<file path="src/rtl/hamming_7_4_tx.sv">
// Hamming(7,4) transmitter: encodes a nibble into cw[7:1] (parity in positions
// 1, 2 and 4), optionally inverts one codeword bit, and shifts the codeword out
// cw[1] first with each bit held BIT_PERIOD clocks.
module hamming_7_4_tx #(
    parameter int unsigned BIT_PERIOD = 1
) (
    input  logic       clk,
    input  logic       rst,
    input  logic [3:0] in_data,
    input  logic       in_valid,
    output logic       in_ready,
    input  logic [2:0] inject_pos,
    output logic       sout,
    output logic       sout_valid,
    output logic       sout_first,
    output logic [6:0] cw_out,
    output logic [7:0] word_count
);

    localparam int unsigned   DW       = (BIT_PERIOD > 1) ? $clog2(BIT_PERIOD) : 1;
    localparam logic [DW-1:0] DIV_LAST = DW'(BIT_PERIOD - 1);

    typedef enum logic {
        IDLE,
        SHIFT
    } state_t;

    state_t          state;
    logic [2:0]      idx;
    logic [DW-1:0]   div;
    logic [6:0]      enc_cw;
    logic [6:0]      inj_mask;
    logic [6:0]      new_cw;
    logic            last_cycle;
    logic            accept;

    // Encode the incoming nibble; bit k-1 of each vector holds cw[k].
    always_comb begin
        enc_cw[0] = in_data[3] ^ in_data[2] ^ in_data[0];
        enc_cw[1] = in_data[3] ^ in_data[1] ^ in_data[0];
        enc_cw[2] = in_data[3];
        enc_cw[3] = in_data[2] ^ in_data[1] ^ in_data[0];
        enc_cw[4] = in_data[2];
        enc_cw[5] = in_data[1];
        enc_cw[6] = in_data[0];
        inj_mask  = '0;
        if (inject_pos != 3'd0) begin
            inj_mask = 7'd1 << (inject_pos - 3'd1);
        end
        new_cw = enc_cw ^ inj_mask;
    end

    // Handshake: ready while idle or on the final cycle of the current word.
    always_comb begin
        last_cycle = (state == SHIFT) && (idx == 3'd7) && (div == DIV_LAST);
        in_ready   = ((state == IDLE) || last_cycle) && !rst;
        accept     = in_valid && in_ready;
    end

    // Shift FSM with registered serial outputs. cw_out doubles as the shift
    // source since it always holds the word being sent.
    always_ff @(posedge clk) begin
        if (rst) begin
            state      <= IDLE;
            idx        <= 3'd1;
            div        <= '0;
            sout       <= 1'b0;
            sout_valid <= 1'b0;
            sout_first <= 1'b0;
            cw_out     <= '0;
            word_count <= '0;
        end else if (accept) begin
            // Accept is only possible from IDLE or the last cycle, so a reload
            // here also covers back-to-back words.
            if (last_cycle) begin
                word_count <= word_count + 8'd1;
            end
            state      <= SHIFT;
            cw_out     <= new_cw;
            idx        <= 3'd1;
            div        <= '0;
            sout       <= new_cw[0];
            sout_valid <= 1'b1;
            sout_first <= 1'b1;
        end else if (state == SHIFT) begin
            if (div == DIV_LAST) begin
                div <= '0;
                if (idx == 3'd7) begin
                    word_count <= word_count + 8'd1;
                    state      <= IDLE;
                    idx        <= 3'd1;
                    sout       <= 1'b0;
                    sout_valid <= 1'b0;
                    sout_first <= 1'b0;
                end else begin
                    idx        <= idx + 3'd1;
                    sout       <= cw_out[idx];
                    sout_first <= 1'b0;
                end
            end else begin
                div <= div + 1'b1;
            end
        end
    end

endmodule

</file>
<file path="config.mk">
export PLATFORM = ihp-sg13g2
export DESIGN_NAME = hamming_7_4_tx
export DESIGN_NICKNAME = d
export VERILOG_FILES = /design/src/rtl/hamming_7_4_tx.sv
export SDC_FILE = /design/constraint.sdc
export NUM_CORES = 1
export LEC_CHECK = 0
export BUFFER_PORTS_ARGS = -buffer_cell sg13g2_buf_2
export CORE_MARGIN = 20
export CORE_UTILIZATION = 49
export DETAILED_ROUTE_END_ITERATION = 10
export MAX_ROUTING_LAYER = Metal4
export PLACE_DENSITY = 0.74
export SETUP_SLACK_MARGIN = 0.05
export SYNTH_ARGS = -nofsm -noshare
export SYNTH_HDL_FRONTEND = slang
export SYNTH_SLANG_ARGS = --single-unit
export TNS_END_PERCENT = 50
</file>
<file path="constraint.sdc">
create_clock -name clk -period 1 [get_ports clk]
set_input_delay 0 -clock clk [delete_from_list [all_inputs] [get_ports clk]]
set_output_delay 0 -clock clk [all_outputs]
set_load 0.03 [all_outputs]
</file>
### Word-level counts from Yosys, hierarchy flattened

Cells that the tools add are included.

* bits in registers: 23
* output and inout bits: 19

* add/subtract/negate cells: 4
* $lt $le $gt $ge: 1
* equality and inequality tests: 3
* shifts and indexed selects: 1
* muxes and demuxes: 25
* bitwise operators: 9
* reduce and logical (&&, ||, !) cells: 14

Operator list (count)
* $mux W8: 5
* $mux W1: 17
* $add A8 B1 Y8 const B: 1
* $mux W7: 1
* $shl A1 B3 Y7 const A: 1
* $xor A7 B7 Y7: 1
* $xor A1 B1 Y1: 6
* $logic_and A1 B1 Y1: 4
* $lt A3 B4 Y1 const B: 1
* $reduce_and A2 Y1: 2
* $reduce_and A4 Y1: 1
* $reduce_bool A2 Y1: 2
* $add A3 B1 Y3 const B: 1
* $bmux W1 S3: 1
* $eq A3 B3 Y1 const B: 1
* $mux W3: 1
* $reduce_and A3 Y1: 1
* $reduce_bool A3 Y1: 1
* $sub A3 B1 Y3 const B: 1
* $ne A2 B1 Y1 const B: 1
* $ne A2 B2 Y1 const B: 1
* $not A1 Y1: 2
* $reduce_or A2 Y1: 1
* $add A1 B1 Y1 const B: 1
* other kinds (2): 2

### Logic depth before layout (Yosys ltp)

Gate-level depths: netlist of the first run.

* word-level depth: 8
* depth in mapped cells: 7
* gate-level depth less buffers: 5

### Worst setup path before layout of the first run

Ideal clock, no wire load.

* path type: reg2reg
* from: register idx[0]
* to: register word_count[7]
* library setup time: 0.122 ns
* arrival time: 0.907 ns
* required time: 0.878 ns
* path slack: -0.029 ns
* cell stages (with the launch flop): 7
* buffers on the path: 1
* period minus slack after synthesis: 1.029 ns
* cell sequence: dfrbpq_1 buf_8 nand3_1 nor3_2 nand4_1 xor2_1 nor2_1

* longest elaborated chain between the ends: 8
* elaborated cells on any way between the ends: 12
* classes of those cells: eq/ne: 3; mux: 1; reduce/logical: 8

Ends and longest elaborated chain
* from (decl): line 29 `logic [2:0] idx;`
* from (signal assigned): line 96 `idx <= idx + 3'd1;`
* $eq A3 B3 Y1 *: line 55, 88
* $logic_and A1 B1 Y1 (2 in series): line 55 `last_cycle = (state == SHIFT) && (idx == 3'd7) && (div == DIV_LAST);`
* $logic_or A1 B1 Y1: line 56 `in_ready = ((state == IDLE) || last_cycle) && !rst;`
* $logic_and A1 B1 Y1: line 56
* $logic_and A1 B1 Y1: line 57 `accept = in_valid && in_ready;`
* $ne A2 B2 Y1 (no source line), or another cell as far along
* $reduce_and A4 Y1 (no source line)
* to (signal assigned): line 76 `word_count <= word_count + 8'd1;`
* to (signal assigned): line 89 `word_count <= word_count + 8'd1;`
* to (decl): line 17 `output logic [7:0] word_count`

Mark *: on every way between the ends. The rest lies on a longest branch, timed or not.
A chain may end at the register's enable or synchronous reset.

### Worst setup path after layout of the first run

* from: register idx[1]
* to: register word_count[7]

The elaborated chain is that of the path after synthesis.

==> flow_summary_export.csv, run 1 <==
group,metric,value,unit
critical_path,endpoint_kind,"flip-flop",
clock_network,cts_max_path_buffers,2,
timing,setup_tns,-54.4,ps
synth,yosysMostFrequentCell,"dfrbpq_1",
synth,ys_seq_area_share,49.3,%
routing,vias_per_cell,5.35,
timing,relSlewSlack,92.9,%
timing,rsz0062_at_grt,"true",
placed_design,io_buffers,28,
clock_network,cts-buffers-inserted,5,
floorplanning,rows,16,
synth,syn_area,2190,µm²
timing,fin_hold_ws,49.1,ps
timing,final-setup-viol-count,2,
placed_design,post-place-ws,-16.8,ps
critical_path,worstPathMaxFanout,3,
routing,final_antenna_net_count,0,
routing,wl_per_cell,21.5,µm
clock_network,cts-root-buf,"buf_2",
timing,min_period,1040,ps
timing,fanout_violations,0,
floorplanning,die_w,107,µm
floorplanning,io_pins,29,
clock_network,cts_tree,"built",
run,maxCapViolations,0,
synth,synthFlopType,"dfrbpq_1",
pwr,power_frac_clock,16.3,%
critical_path,critPathRequiredTime,1080,ps
critical_path,startpoint_type,"flip-flop",
run_status,outcome,"finished with violations",
timing,hold_viol,0,
pwr,internal_power,1.44,mW
floorplanning,taps,0,
pwr,swShare,19.8,%
routing,dr.pass1.iters,4,
critical_path,crit_buf_inv,1,
synth,yosys.cell_types.count,24,
timing,setup_ws,-43.9,ps
placed_design,dp_cells,193,
pwr,ir_drop,5120,µV
pwr,p_switching,0.354,mW
synth,postSynthCellCount,135,
pwr,power.total,1.79,mW
synth,yosysTopAreaCell,"dfrbpq_1",
synth,postSynthAreaPerCell,16.2,µm²
placed_design,finalWeightedCongestion,0.661,
pwr,leakage,86.6,nW
critical_path,cp_slowest_stage_delay,210,ps
finish,fillerInstances,207,
critical_path,arrival,1120,ps
global_routing,antenna_found_initial,0,
pwr,pwr-share-comb,13.8,%
synth,synthTopCellsByCount,"dfrbpq_1 (22), nand3_1 (18), nor2_1 (16)",
finish,nets,216,
global_routing,groute.usage.overall,7.70,%
synth,ys_seq_elements,22,
clock_network,h-tree-depth,2,
clock_network,cts.sinks,22,
timing,fin_crit_sh,104,%
synth,synthDominantCellAreaShare,49.3,%
synth,ys_warn_count,1,
timing,skew,4.67,ps
global_routing,first_global_vias,1142,
critical_path,crit_family,"simple AND/OR/NAND/NOR gates",
finish,drive_above_1_share,23.3,%
global_routing,grt_pass1_wl,6.88,mm
placed_design,hpwl,3.42,mm
routing,drt_iter0_markers,64,
critical_path,slowest_stage,"dfrbpq_2",
finish,final_cell_count_no_fill,206,
floorplanning,die-area,11400,µm²
timing,clock.fmax,958,MHz
timing,slew_viol_final,0,
routing,routed_wl,4.43,mm
global_routing,grt_max_degree,9,
pwr,seqPwrFrac,69.9,%
synth,yosys-top-cells-area,"dfrbpq_1 (49%), xnor2_1 (8.6%), nand3_1 (7.5%)",
timing,worstMarginPinSlew,178,ps
pwr,powerDensity,637,nW/µm²
run_status,violations,"setup timing",
floorplanning,initial_core_util,54.6,%
floorplanning,dieHeight,107,µm
clock_network,clk_latency,200,ps
min_path,hp-class,"input pin to flip-flop",
critical_path,crit_type,"flip-flop to flip-flop",
critical_path,crit_chain,"nand3_1, buf_1, nor3_2, nand4_1, xor2_1, nor2_1",
global_routing,overflow,0,
clock_network,path_clk_slew,70,ps
routing,vias,1103,
floorplanning,coreArea,4010,µm²
routing,drc,0,
finish,area_growth,28.4,%
finish,diodes,0,
-- area by class of cell --
cell class | count | area (µm²) | area share (%)
sequential | 22 | 1090 | 38.6
timing repair buffer | 48 | 445 | 15.8
multi-input combinational | 100 | 1030 | 36.5
clock buffer | 5 | 45.4 | 1.61
clock inverter | 2 | 10.9 | 0.387
inverter | 7 | 38.1 | 1.36
tie | 22 | 160 | 5.68
-- cells in the final DEF (no fill, tap or decap) --
cell           Yosys  final
dfrbpq_1          22     18
and2_1             2      2
a221oi_1           1      1
a21oi_1            4      4
xor2_1             8      8
buf_8              1      1
buf_2              2     36
o21ai_1           13     13
nor3_2             1      1
nand3_1           18     18
dfrbpq_2           0      4
and3_1             1      1
inv_1              7      9
nor2_2             0      2
buf_4              0      2
nand2_1            9      9
nor4_2             0      1
nand2b_1           3      3
nand4_1            1      1
nor2_1            16     14
mux2_1             1      1
nor3_1             6      6
dlygate4sd3_1      0      1
nand2_2            1      1
tiehi              1     22
xnor2_1           13     13
a22oi_1            1      1
buf_1              2     13
-- tightest hold or removal path: cells and delay by family --
kind | cells | cell delay [ps]
xor gates and xnor gates | 1 | 90
AOI/OAI and AO/OA | 1 | 60
buffers and inverters | 1 | 70
-- worst paths after layout --
kind         startpoint             to  slack [ps]  cells past startpoint
max              idx[1]  word_count[7]         -40                      6
min          in_data[1]      cw_out[5]          50                      3
max reg2reg      idx[1]  word_count[7]         -40                      6
min reg2reg   cw_out[1]      cw_out[1]         310                      2
-- power groups by stage --
stage	clock network [mW]	registers [mW]	logic [mW]
after floorplan	0	1.30	0.120
after global placement	0	1.27	0.226
after detailed placement	0	1.27	0.231
after CTS	0.305	1.25	0.235
after global routing	0.348	1.25	0.272
final	0.292	1.25	0.247
-- kinds of logic (layout without fill, tap and decap cells) --
| kind of cell | count (synthesis) | count (layout) | synth area share (%) |
|---|---|---|---|
| xor gates and xnor gates | 21 | 21 | 13.9 |
| AOI/OAI and AO/OA | 19 | 19 | 8.21 |
| DFF | 22 | 22 | 49.3 |
| and+or+nand+nor | 59 | 59 | 23.1 |
| buffers and inverters | 12 | 62 | 4.31 |
| muxes | 1 | 1 | 0.829 |
| other | 1 | 22 | 0.332 |
-- per-stage QoR --
stage          instance area, µm²  util, %
2_1_floorplan                2340        -
3_3_place_gp                 2650     66.0
3_5_place_dp                 2650     66.0
4_1_cts                      2730     68.3
5_1_grt                      2810     70.2
6_report                     2810     70.2
-- state kept, by name, summed over array words and instances, names as in the netlist --
signal / count
sout: 1
sout_valid: 1
sout_first: 1
word_count: 8
idx: 3
cw_out: 7
state: 1
-- repair_timing --
item / CTS / global route
hold endpoints to repair: 3 / 0
hold buffers: 1 / 0
pin swaps: 2 / 5
setup buffers: 2 / 3
endpoints found under the setup margin: 4 / 20
gates resized for setup: 0 / 12
-- metal layers --
metal / global-route usage [%] / wire (µm) / vias to the layer above / share of wire, %
Metal3: 8.68 / 1850 / 19 / 42
Metal2: 14.1 / 2480 / 498 / 56
Metal1: - / - / 586 / -
Metal4: 0 / 94 / 0 / 2.1
Metal5: - / 0 / - / 0
(Power assumes the default switching activity.)
==> run 2, diff against run 1 <==
--- a/config.mk
+++ b/config.mk
@@ -5,6 +5,7 @@
 export SDC_FILE = /design/constraint.sdc
 export NUM_CORES = 1
 export LEC_CHECK = 0
+export ABC_AREA = 1
 export BUFFER_PORTS_ARGS = -buffer_cell sg13g2_buf_2
 export CORE_MARGIN = 20
 export CORE_UTILIZATION = 49
==> run 2 against run 1 <==
Compared with the run above: the run now ends clean; largest power group unchanged; maximum frequency increased by 6.4%; critical path type unchanged; count of clock-buffer cells in the layout increased by 1; non-clock buffer count unchanged; register-to-register slack improved by 60 ps; utilization increased by 1.9 points; cell count increased by 9.2%; sequential power about the same; combinational power increased by 2%; clock skew increased by 1.9 ps; power increased by 1.3%.
==> flow_summary_export.csv, run 2 <==
group,metric,value,unit
critical_path,cp_slowest_stage_delay,220,ps
timing,hold_viol,0,
timing,min_period,981,ps
synth,yosysTopAreaCell,"dfrbpq_1",
placed_design,post-place-ws,-17.2,ps
synth,ys_warn_count,1,
timing,fin_hold_ws,38.3,ps
critical_path,startpoint_type,"flip-flop",
synth,syn_area,2190,µm²
floorplanning,coreArea,4010,µm²
placed_design,hpwl,3.52,mm
floorplanning,initial_core_util,54.6,%
critical_path,crit_chain,"nand2_2, nor3_2, nand3_1, nor3_2, nand2_2, nand2b_2, nor2b_2",
timing,relSlewSlack,92.8,%
timing,slew_viol_final,0,
synth,yosys-top-cells-area,"dfrbpq_1 (49%), nand2_1 (6.6%), nor2_1 (6.0%)",
pwr,power.total,1.81,mW
timing,fanout_violations,0,
synth,ys_seq_area_share,49.3,%
routing,dr.pass1.iters,4,
timing,final-setup-viol-count,0,
finish,final_cell_mix,"buf_2 (35), tiehi (22), nand2_1 (18), inv_1 (16), buf_1 (16)",
critical_path,crit_type,"flip-flop to flip-flop",
global_routing,groute.usage.overall,8.12,%
synth,synth_comb_area_leader,"simple AND/OR/NAND/NOR gates",
clock_network,cts-root-buf,"buf_2",
floorplanning,dieHeight,107,µm
finish,largestRegisters,"word_count: 8 flops, cw_out: 7 flops, idx: 3 flops",
finish,area_growth,32.0,%
synth,synth_mux_area_share,0,%
global_routing,grt_pass1_wl,6.95,mm
floorplanning,die_w,107,µm
run,maxCapViolations,0,
clock_network,h-tree-depth,2,
min_path,hp-class,"input pin to flip-flop",
critical_path,arrival,1070,ps
clock_network,cts.sinks,22,
routing,drc,0,
routing,vias_per_cell,4.99,
timing,skew,6.60,ps
synth,yosys.cell_types.count,21,
global_routing,grt_max_degree,9,
global_routing,antenna_found_initial,0,
synth,synthXorXnorAreaFrac,6.63,%
critical_path,crit_buf_inv,0,
routing,vias,1122,
clock_network,cts_tree,"built",
synth,postSynthAreaPerCell,14.6,µm²
critical_path,critPathRequiredTime,1090,ps
critical_path,worstPathMaxFanout,5,
clock_network,path_clk_slew,70,ps
pwr,ir_drop,5850,µV
critical_path,reg2reg_from,"idx[0]",
synth,synth_compound_area_share,6.38,%
finish,final_area,2890,µm²
routing,final_antenna_net_count,0,
floorplanning,io_pins,29,
synth,synthDominantCellAreaShare,49.3,%
critical_path,crit_start,"idx[0]",
timing,fin_crit_sh,98.1,%
critical_path,endpoint_kind,"flip-flop",
routing,drt_iter0_markers,65,
routing,routed_wl,4.37,mm
clock_network,clk_latency,200,ps
pwr,leakage,85.3,nW
pwr,powerDensity,628,nW/µm²
clock_network,cts-buffers-inserted,5,
global_routing,first_global_vias,1158,
synth,synthFlopType,"dfrbpq_1",
synth,postSynthCellCount,150,
synth,yosysMostFrequentCell,"dfrbpq_1",
floorplanning,taps,0,
floorplanning,rows,16,
timing,setup_ws,18.7,ps
synth,synthTopCellsByCount,"dfrbpq_1 (22), inv_1 (20), nand2_1 (20)",
floorplanning,die-area,11400,µm²
timing,worstMarginPinSlew,180,ps
placed_design,placed_area,2660,µm²
run_status,outcome,"complete, no violations",
synth,yosys.area_share.simple,30.1,%
placed_design,finalWeightedCongestion,0.645,
finish,largest_reg_flops,8,
min_path,hold_start,"in_data[3]",
placed_design,io_buffers,28,
finish,final_common_cell,"buf_2",
synth,ys_seq_elements,22,
finish,diodes,0,
timing,clock.fmax,1020,MHz
finish,regMostFlops,"word_count",
critical_path,slowest_stage,"dfrbpq_2",
finish,nets,234,
global_routing,overflow,0,
routing,wl_per_cell,19.4,µm
timing,rsz0062_at_grt,"true",
clock_network,cts_max_path_buffers,2,
critical_path,crit_family,"simple AND/OR/NAND/NOR gates",
finish,drive_above_1_share,31.1,%
## run 2: cells by family after synthesis
logic type / Yosys count
and+or+nand+nor: 77
buffers and inverters: 25
DFF: 22
AOI/OAI and AO/OA: 15
xor gates and xnor gates: 10
other: 1
## run 2: layer usage
layer / routed length (µm) / global-route usage [%] / up-vias
Metal1: - / - / 621
Metal2: 2500 / 15.4 / 470
Metal3: 1720 / 8.78 / 31
Metal5: 0 / - / -
Metal4: 146 / 0 / 0
## run 2: area by class of cell
cell class / instances / area, µm²
flip-flops and latches: 22 / 1090
repair buffers: 48 / 443
multi-input cells: 102 / 987
clock buffers: 6 / 52.6
fillers: 200 / 1120
tie cells: 22 / 160
inverters: 23 / 145
clock inverters: 2 / 10.9
## run 2: timing repair
action	4_1_cts	5_1_grt
pin swaps	4	3
endpoints found under the setup margin	5	16
setup buffers	9	2
hold buffers	0	0
gates cloned	0	0
resized for setup	4	20
## run 2: worst paths after layout
path | endpoint | slack (ps) | cells after the start
hold / removal | cw_out[2] | 40 | 3
setup reg to reg | word_count[7] | 20 | 7
hold reg to reg | sout_valid | 310 | 2
setup / recovery | word_count[7] | 20 | 7
## run 2: stage by stage
| stage | utilization [%] | setup TNS, ps | instances |
|---|---|---|---|
| global route | 72.1 | -112 | 225 |
| floorplan | - | -3.10 | 171 |
| finish | 72.1 | 0 | 225 |
| detailed placement | 66.4 | -17.2 | 208 |
| CTS | 69.8 | 0 | 225 |
| global placement | 66.4 | 0 | 208 |
## run 2: power by group
group | internal, mW | switching, mW
combinational | 0.101 | 0.152
sequential | 1.24 | 0.0236
clock | 0.117 | 0.182
## run 2: worst reg2reg max path, delay by kind of cell, from the launching register on
family | cells | stage delay [ps]
flops | 1 | 220
simple gates | 7 | 650
==> run 3, diff against run 2 <==
--- a/config.mk
+++ b/config.mk
@@ -7,7 +7,6 @@
 export LEC_CHECK = 0
 export ABC_AREA = 1
 export BUFFER_PORTS_ARGS = -buffer_cell sg13g2_buf_2
-export CORE_MARGIN = 20
 export CORE_UTILIZATION = 49
 export DETAILED_ROUTE_END_ITERATION = 10
 export MAX_ROUTING_LAYER = Metal4
@@ -16,4 +15,4 @@
 export SYNTH_ARGS = -nofsm -noshare
 export SYNTH_HDL_FRONTEND = slang
 export SYNTH_SLANG_ARGS = --single-unit
-export TNS_END_PERCENT = 50
+export TNS_END_PERCENT = 30
==> run 3 against run 2 <==
Compared with the run above: power shrank 0.32%; register-to-register slack barely moved; cell count down 0.89%; die area shrank 9.1%; critical path type unchanged; critical endpoint unchanged.
==> flow_summary_export.csv, run 3 (same netlist as run 2, synthesis figures left out) <==
group,metric,value,unit
routing,dr.pass1.iters,4,
timing,fin_crit_sh,98.1,%
finish,largest_reg_flops,8,
critical_path,reg2reg_depth,7,
routing,vias_per_cell,4.98,
routing,drt_iter0_markers,71,
clock_network,cts_max_path_buffers,2,
routing,drc,0,
placed_design,finalWeightedCongestion,0.592,
timing,clock.fmax,1020,MHz
finish,final_area,2810,µm²
critical_path,crit_chain,"nand2_2, nor3_2, nand3_1, nor3_2, nand2_2, nand2b_2, nor2b_2",
min_path,hp-class,"input pin to flip-flop",
routing,metal3_length,1.62,mm
clock_network,clk_latency,200,ps
timing,setup_tns,0,ps
pwr,power.total,1.81,mW
timing,fin_hold_ws,22.5,ps
placed_design,post-place-ws,5.45,ps
routing,vias,1111,
critical_path,startpoint_type,"flip-flop",
routing,highest_layer,"Metal4",
timing,slew_viol_final,0,
pwr,powerDensity,643,nW/µm²
finish,final_common_cell,"buf_2",
finish,regMostFlops,"word_count",
timing,final-setup-viol-count,0,
floorplanning,dieHeight,102,µm
critical_path,arrival,1070,ps
placed_design,placed_area,2690,µm²
run,maxCapViolations,0,
routing,wl_metal2,2.45,mm
critical_path,crit_type,"flip-flop to flip-flop",
timing,setup_ws,19.2,ps
timing,worstMarginPinSlew,173,ps
floorplanning,initial_core_util,51.4,%
clock_network,h-tree-depth,2,
global_routing,grt_pass1_wl,6.93,mm
timing,skew,12.1,ps
clock_network,cts_tree,"built",
finish,final_cell_count_no_fill,223,
finish,diodes,0,
clock_network,cts-buffers-inserted,5,
routing,wl_metal4,79,µm
floorplanning,coreArea,4260,µm²
finish,area_growth,28.5,%
global_routing,overflow,0,
timing,hold_viol,0,
finish,nets,232,
floorplanning,die_w,102,µm
clock_network,hold_buffers,0,
placed_design,io_buffers,28,
placed_design,hpwl,3.47,mm
global_routing,groute.usage.overall,8.49,%
pwr,ir_drop,5670,µV
clock_network,cts.sinks,22,
routing,wl_per_cell,18.6,µm
finish,post-route-util,66.1,%
critical_path,endpoint_kind,"flip-flop",
finish,drive_above_1_share,24.7,%
critical_path,cp_slowest_stage_delay,230,ps
pwr,leakage,101,nW
timing,min_period,981,ps
run_status,outcome,"complete, no violations",
critical_path,slowest_stage,"dfrbpq_2",
timing,rsz0062_at_grt,"true",
floorplanning,rows,17,
global_routing,antenna_found_initial,0,
routing,final_antenna_net_count,0,
global_routing,grt_max_degree,9,
finish,largestRegisters,"word_count: 8 flops, cw_out: 7 flops, idx: 3 flops",
critical_path,critPathRequiredTime,1090,ps
finish,final_cell_mix,"buf_2 (34), inv_1 (22), tiehi (22), nand2_1 (20), dfrbpq_1 (18)",
global_routing,first_global_vias,1144,
floorplanning,io_pins,29,
floorplanning,taps,0,
floorplanning,die-area,10400,µm²
clock_network,path_clk_slew,70,ps
min_path,min_path_cells,3,
routing,routed_wl,4.14,mm
placed_design,dp_cells,212,
clock_network,cts-root-buf,"buf_2",
timing,fanout_violations,0,
timing,relSlewSlack,93.1,%
critical_path,worstPathMaxFanout,5,
run 3: worst paths after layout:
check	start	endpoint	slack (ps)
worst min register to register	sout_valid	sout_valid	300
worst max register to register	idx[0]	word_count[7]	20
worst min-delay path	in_data[3]	cw_out[2]	20
worst max-delay path	idx[0]	word_count[7]	20
run 3: critical path, delay by kind of cell (launching register included):
| kind | cells | cell delay, ps |
|---|---|---|
| AND/OR/NAND/NOR | 7 | 630 |
| flip-flops | 1 | 230 |
run 3: what timing repair did:
action,CTS,global route
setup buffers,3,1
pin swaps,3,1
gates resized for setup,0,6
gates cloned,0,0
endpoints found under the setup margin,6,17
run 3: area by class of cell:
type	instances	area, µm²
Clock buffer	6	52.6
Clock inverter	2	10.9
Fill cell	235	1440
Inverter	23	131
Multi-Input combinational cell	102	973
Sequential cell	22	1090
Tie cell	22	160
Timing Repair Buffer	46	401
run 3: per-layer routing:
| layer | global-route usage, % | vias to the layer above |
|---|---|---|
| Metal3 | 8.70 | 19 |
| Metal4 | 0 | 0 |
| Metal2 | 16.7 | 473 |
| Metal5 | - | - |
| Metal1 | - | 619 |
run 3: report_power, final:
part           internal, mW  switching (mW)
combinational        0.0954           0.150
clock                 0.117           0.188
sequential             1.24          0.0228
